==> src/rtl/apb_pkg.sv <==
// Shared APB definitions: FSM state encoding, response codes, wait counter
// width and a helper that sizes word-address buses from a memory depth.
package apb_pkg;

  typedef enum logic [1:0] {
    IDLE = 2'd0,
    WAIT = 2'd1,
    RESP = 2'd2
  } apb_state_t;

  localparam logic APB_RESP_OKAY = 1'b0;
  localparam logic APB_RESP_ERR  = 1'b1;

  localparam int WAIT_CNT_W = 4;

  // Bits needed to index 'depth' words; never less than one.
  function automatic int addr_bits(input int depth);
    return (depth > 1) ? $clog2(depth) : 1;
  endfunction

endpackage

==> src/rtl/apb_byte_mem.sv <==
// Byte-enabled word RAM: synchronous write with per-byte enables,
// combinational read so the caller can register the data on the access edge.
module apb_byte_mem
  import apb_pkg::*;
#(
  parameter int DATA_width = 32,
  parameter int MEM_depth  = 64
) (
  input  logic                            clk,
  input  logic                            we,
  input  logic [DATA_width/8-1:0]         be,
  input  logic [addr_bits(MEM_depth)-1:0] addr,
  input  logic [DATA_width-1:0]           wdata,
  output logic [DATA_width-1:0]           rdata
);

  localparam int NB = DATA_width / 8;

  logic [DATA_width-1:0] mem [MEM_depth];

  // Byte-granular write: only lanes with their enable set are updated.
  // NOTE: the array has no reset; clearing a RAM needs a per-word sequencer
  // and blocks mapping onto memory macros, so contents start undefined.
  always_ff @(posedge clk) begin
    if (we) begin
      for (int i = 0; i < NB; i++) begin
        if (be[i]) begin
          mem[addr][i*8 +: 8] <= wdata[i*8 +: 8];
        end
      end
    end
  end

  assign rdata = mem[addr];

endmodule

==> src/rtl/apb_wait_mem_slave.sv <==
// APB4 memory slave with configurable width/depth, byte strobes,
// programmable wait states and SLVERR on out-of-range word addresses.
module apb_wait_mem_slave
  import apb_pkg::*;
#(
  parameter int ADDR_width  = 8,
  parameter int DATA_width  = 32,
  parameter int MEM_depth   = 64,
  parameter int WAIT_states = 0
) (
  input  logic                    P_clk,
  input  logic                    P_reset_n,
  input  logic                    P_sel,
  input  logic                    P_enable,
  input  logic                    P_write,
  input  logic [ADDR_width-1:0]   P_addr,
  input  logic [DATA_width-1:0]   P_wdata,
  input  logic [DATA_width/8-1:0] P_strb,
  output logic [DATA_width-1:0]   P_rdata,
  output logic                    P_ready,
  output logic                    P_slverr
);

  localparam int MEM_AW = addr_bits(MEM_depth);
  localparam logic [ADDR_width:0] DEPTH_L = (ADDR_width+1)'(MEM_depth);

  // Reject unusable parameter combinations while elaborating.
  if ((DATA_width % 8) != 0 || DATA_width < 8 || ADDR_width < 1 ||
      MEM_depth < 1 || 64'(MEM_depth) > (64'd1 << ADDR_width) ||
      WAIT_states < 0 || WAIT_states > 15) begin : g_param_check
    $error("apb_wait_mem_slave: illegal parameter combination");
  end

  apb_state_t            state_q, state_d;
  logic [WAIT_CNT_W-1:0] cnt_q, cnt_d;
  logic                  ready_q, ready_d;
  logic                  slverr_q, slverr_d;
  logic [DATA_width-1:0] rdata_q, rdata_d;

  logic                  do_access;
  logic                  in_range;
  logic                  mem_we;
  logic [MEM_AW-1:0]     mem_addr;
  logic [DATA_width-1:0] mem_rdata;

  assign in_range = ({1'b0, P_addr} < DEPTH_L);
  assign mem_addr = P_addr[MEM_AW-1:0];
  assign mem_we   = do_access && P_write && in_range;

  apb_byte_mem #(
    .DATA_width(DATA_width),
    .MEM_depth (MEM_depth)
  ) u_mem (
    .clk  (P_clk),
    .we   (mem_we),
    .be   (P_strb),
    .addr (mem_addr),
    .wdata(P_wdata),
    .rdata(mem_rdata)
  );

  // State, wait counter and registered bus outputs.
  // NOTE: clocked state uses <= so every register samples pre-edge values;
  // blocking = here would make results depend on statement order.
  always_ff @(posedge P_clk or negedge P_reset_n) begin
    if (!P_reset_n) begin
      state_q  <= IDLE;
      cnt_q    <= '0;
      ready_q  <= 1'b0;
      slverr_q <= APB_RESP_OKAY;
      rdata_q  <= '0;
    end else begin
      state_q  <= state_d;
      cnt_q    <= cnt_d;
      ready_q  <= ready_d;
      slverr_q <= slverr_d;
      rdata_q  <= rdata_d;
    end
  end

  // Next-state, wait counting and access/response decode.
  // NOTE: every signal gets a default first so no path leaves one unassigned,
  // which would otherwise infer a latch.
  always_comb begin
    state_d   = state_q;
    cnt_d     = cnt_q;
    ready_d   = 1'b0;
    slverr_d  = APB_RESP_OKAY;
    rdata_d   = rdata_q;
    do_access = 1'b0;

    case (state_q)
      IDLE: begin
        if (P_sel && P_enable) begin
          if (WAIT_states == 0) begin
            do_access = 1'b1;
          end else begin
            cnt_d   = WAIT_CNT_W'(WAIT_states - 1);
            state_d = WAIT;
          end
        end
      end
      WAIT: begin
        if (!P_sel) begin
          state_d = IDLE;
        end else if (cnt_q == '0) begin
          do_access = 1'b1;
        end else begin
          cnt_d = cnt_q - WAIT_CNT_W'(1);
        end
      end
      RESP: begin
        state_d = IDLE;
      end
      default: begin
        state_d = IDLE;
      end
    endcase

    if (do_access) begin
      state_d  = RESP;
      ready_d  = 1'b1;
      slverr_d = in_range ? APB_RESP_OKAY : APB_RESP_ERR;
      if (!P_write) begin
        rdata_d = in_range ? mem_rdata : '0;
      end
    end
  end

  assign P_ready  = ready_q;
  assign P_slverr = slverr_q;
  assign P_rdata  = rdata_q;

endmodule

==> config.mk <==
export PLATFORM = asap7
export DESIGN_NAME = apb_wait_mem_slave
export DESIGN_NICKNAME = d
export VERILOG_FILES = /design/src/rtl/apb_pkg.sv /design/src/rtl/apb_byte_mem.sv /design/src/rtl/apb_wait_mem_slave.sv
export SDC_FILE = /design/constraint.sdc
export NUM_CORES = 2
export LEC_CHECK = 0
export BUFFER_PORTS_ARGS = -buffer_cell BUFx4_ASAP7_75t_R
export CAP_MARGIN = 10
export CORE_MARGIN = 2
export CORE_UTILIZATION = 55
export CORNER = TC
export CTS_BUF_LIST = BUFx8_ASAP7_75t_R
export DETAILED_ROUTE_END_ITERATION = 12
export PLACE_DENSITY_LB_ADDON = 0.08
export SLEW_MARGIN = 5
export SYNTH_ARGS = -nofsm -noshare
export SYNTH_HDL_FRONTEND = slang
export SYNTH_SLANG_ARGS = --single-unit
==> constraint.sdc <==
# times in ps, capacitances in fF
create_clock -name P_clk -period 390 [get_ports P_clk]
set_clock_uncertainty 5 [all_clocks]
set_input_delay 78 -clock P_clk [delete_from_list [all_inputs] [get_ports P_clk]]
set_output_delay 78 -clock P_clk [all_outputs]
set_load 5 [all_outputs]
==> metrics.json <==
{
  "status": {"value": "finished, final reports clean"},
  "actual_slew_at_the_worst_max_slew_pin": {"value": 250.7, "unit": "ps"},
  "slowest_delay": {"value": 78, "unit": "ps"},
  "clk_latency": {"value": 133, "unit": "ps"},
  "post_synth_inst_count": {"value": 10220},
  "dieArea": {"value": 0.002910, "unit": "mm^2"},
  "worstHoldPathType": {"value": "primary input to register"},
  "hold-worst-slack": {"value": 12.71, "unit": "ps"},
  "final_antenna_violating_net_count": {"value": 0},
  "grtUsagem4": {"value": 3.927, "unit": "%"},
  "fin_crit": {"value": 362.5, "unit": "ps"},
  "place.detailed.instances": {"value": 10390},
  "grt_util_m3": {"value": 30.12, "unit": "%"},
  "cts.reportedPaths.clkPinSlew": {"value": 15, "unit": "ps"},
  "pre_cts_slack": {"value": -40.93, "unit": "ps"},
  "grt_overall_usage": {"value": 14.89, "unit": "%"},
  "cts_buffer_depth": {"value": 4},
  "postSynth.asyncResetShare": {"value": 1.680, "unit": "%"},
  "start_kind": {"value": "register"},
  "detailroute.via_count": {"value": 96850},
  "post_layout_nonfiller_instances": {"value": 10860},
  "report.final.slew_viol_count": {"value": 0},
  "grt.m2_usage": {"value": 35.89, "unit": "%"},
  "critPathRequiredTime": {"value": 307, "unit": "ps"},
  "grt_max_degree": {"value": 65},
  "port_buffers": {"value": 82},
  "timing.critical_path.arrival": {"value": 280, "unit": "ps"},
  "yosys_warnings": {"value": 1},
  "final.setup.tns": {"value": 0, "unit": "ps"},
  "finalInstanceArea": {"value": 0.001461, "unit": "mm^2"},
  "drive_gt1_share": {"value": 19.58, "unit": "%"},
  "syn_to_final_growth": {"value": 6.524, "unit": "%"},
  "globalRoute.busiestLayer": {"value": "M2"},
  "cts_post_setup_buffers_inserted": {"value": 0},
  "clock-root-buffer": {"value": "BUFx8_ASAP7_75t_R"},
  "routed_via_density": {"value": 8.918},
  "route.final.wire_length": {"value": 37590, "unit": "um"},
  "critPathCaptureType": {"value": "primary output"},
  "worst-path-max-fanout": {"value": 2},
  "crit_type": {"value": "register to primary output"},
  "synth-seq-area-share": {"value": 44.50, "unit": "%"},
  "tritoncts.num_buffers": {"value": 274},
  "diodes": {"value": 0},
  "core_region_area": {"value": 0.002476, "unit": "mm^2"},
  "cts_tree": {"value": "built"},
  "finalSetupViolCount": {"value": 0},
  "layout_worst_path_cycle_share": {"value": 92.95, "unit": "%"},
  "setup_ws_post_layout": {"value": 27.50, "unit": "ps"},
  "detailed_place_hpwl": {"value": 24320, "unit": "um"},
  "crit_chain": {"value": "INVx1 > BUFx4"},
  "yosysMostFrequentCell": {"value": "AO21x1_ASAP7_75t_R"},
  "die-height": {"value": 53.94, "unit": "um"},
  "detailedRoute.firstPassIterationCount": {"value": 7},
  "hold_viol": {"value": 0},
  "max_slew_margin": {"value": 21.67, "unit": "%"},
  "critical-path-top-delay-family": {"value": "flip-flops"},
  "postSynthAreaPerCell": {"value": 0.1343, "unit": "um^2"},
  "place_congestion": {"value": 0.6060},
  "final_core_util": {"value": 59.02, "unit": "%"},
  "crit_buf_inv": {"value": 2},
  "synth.cells.most_frequent": {"value": "2271 x AO21x1_ASAP7_75t_R, 2054 x NOR2x1_ASAP7_75t_R, 2048 x DFFHQNx1_ASAP7_75t_R"},
  "rows": {"value": 184},
  "htree_num_levels": {"value": 5},
  "ys.flop_type": {"value": "DFFHQNx1_ASAP7_75t_R"},
  "grt.overflow.total": {"value": 0},
  "number_of_nets_in_the_final_layout": {"value": 10280},
  "global_route_wire_length_before_repair": {"value": 53170, "unit": "um"},
  "post-synth-top-area-fraction": {"value": 43.53, "unit": "%"},
  "maxCapViolations": {"value": 0},
  "num_io_pins": {"value": 83},
  "post_synth_instance_area": {"value": 0.001372, "unit": "mm^2"},
  "power.ir.vdd_worst": {"value": 0.003898, "unit": "V"},
  "floorplan.initialDensity": {"value": 55.40, "unit": "%"},
  "total_power": {"value": 13.07, "unit": "mW"},
  "wl_per_cell": {"value": 3.461, "unit": "um"},
  "power.static_leakage": {"value": 1402, "unit": "nW"},
  "cellPowerDensity": {"value": 8946, "unit": "mW/mm^2"},
  "library_cell_occupying_the_most_area_in_the_post_synthesis_netlist": {"value": "DFFHQNx1_ASAP7_75t_R"},
  "clock_sink_count": {"value": 2083},
  "drt_iter0_markers": {"value": 2960},
  "post_synth_main_area_contributors": {"value": "DFFHQNx1_ASAP7_75t_R 44%, AO21x1_ASAP7_75t_R 14%, NOR2x1_ASAP7_75t_R 13%"},
  "ys_types": {"value": 42},
  "crit_path_top_delay_cell": {"value": "DFFASRHQNx1_ASAP7_75t_R"},
  "detailed_place.area": {"value": 0.001396, "unit": "mm^2"},
  "detail_route.drc_violations": {"value": 0},
  "synth-seq-cells": {"value": 2083},
  "dieWidth": {"value": 53.94, "unit": "um"},
  "vias_in_the_first_global_route": {"value": 82450},
  "grt_setup_unrepaired": {"value": "false"},
  "postCtsHoldBufs": {"value": 21},
  "maxClockFrequency": {"value": 2.759, "unit": "GHz"}
}
## per-layer routing
metal,share of wire [%],wire length [um],vias up
M5,2.5,952,6
M1,-,-,35030
M2,37,13990,54050
M7,0.0027,1,-
M3,48,17950,7020
M4,12,4691,735
M6,0,0,2
## power breakdown
part	switching [mW]	internal, mW
Combinational	0.732	0.577
Clock	2.30	2.94
Sequential	0.0811	6.45
Total	3.11	9.96
## registers in the layout, summed over array words and instances (netlist names)
register,cells
P_slverr,1
P_rdata,32
P_ready,1
u_mem.mem,2048
state_q,1
## path summary, 6_finish.rpt
kind,slack [ps],endpoint,startpoint,cells after the start
worst max-delay path,27,P_rdata[8],P_rdata[8]$_DFFE_PN0P_,2
worst min-delay path,13,u_mem.mem[63][14]$_DFFE_PP_,P_wdata[14],2
worst max register to register,35,u_mem.mem[32][1]$_DFFE_PP_,state_q[1]$_DFFE_PN0P_,8
worst min register to register,64,P_rdata[15]$_DFFE_PN0P_,P_rdata[15]$_DFFE_PN0P_,1
max in group asynchronous,304,P_rdata[18]$_DFFE_PN0P_,P_reset_n,5
min in group asynchronous,18,P_rdata[2]$_DFFE_PN0P_,P_reset_n,5
## placed cells by master, fill, tap and decap left out, types with 35 or more instances in the layout
cell type                count
BUFx8_ASAP7_75t_R          335
NOR2x1_ASAP7_75t_R        2054
BUFx4_ASAP7_75t_R           79
OR3x1_ASAP7_75t_R          157
NAND2x1_ASAP7_75t_R        106
OA222x2_ASAP7_75t_R         65
OAI21x1_ASAP7_75t_R         56
AO22x1_ASAP7_75t_R          46
BUFx6f_ASAP7_75t_R         434
OA21x2_ASAP7_75t_R          51
AO221x1_ASAP7_75t_R        270
AND4x1_ASAP7_75t_R          90
OA22x2_ASAP7_75t_R         168
OA211x2_ASAP7_75t_R         97
OAI22x1_ASAP7_75t_R        391
AO21x1_ASAP7_75t_R        2271
DFFASRHQNx1_ASAP7_75t_R     35
AND3x1_ASAP7_75t_R         209
TIEHIx1_ASAP7_75t_R         35
DFFHQNx1_ASAP7_75t_R      2048
AND2x2_ASAP7_75t_R         260
BUFx3_ASAP7_75t_R          346
OR2x2_ASAP7_75t_R           57
INVx1_ASAP7_75t_R          511
## kinds of logic after synthesis
logic type / after synthesis / synth area share, %
AOI/OAI and AO/OA: 3555 / 28.07
and+or+nand+nor: 2968 / 19.11
DFF: 2083 / 44.50
buffers and inverters: 1611 / 8.315
other: 1 / 0.003188
## area by class of cell
type | instances | area [um^2]
Timing Repair Buffer | 896 | 106.7
Tie cell | 35 | 1.531
Sequential cell | 2083 | 610.5
Fill cell | 12290 | 1015
Tap cell | 461 | 13.44
Multi-Input combinational cell | 6523 | 647.3
Clock buffer | 333 | 58.26
Clock inverter | 115 | 5.395
Inverter | 414 | 18.33
Note: power is estimated with default switching activity, not from simulation.
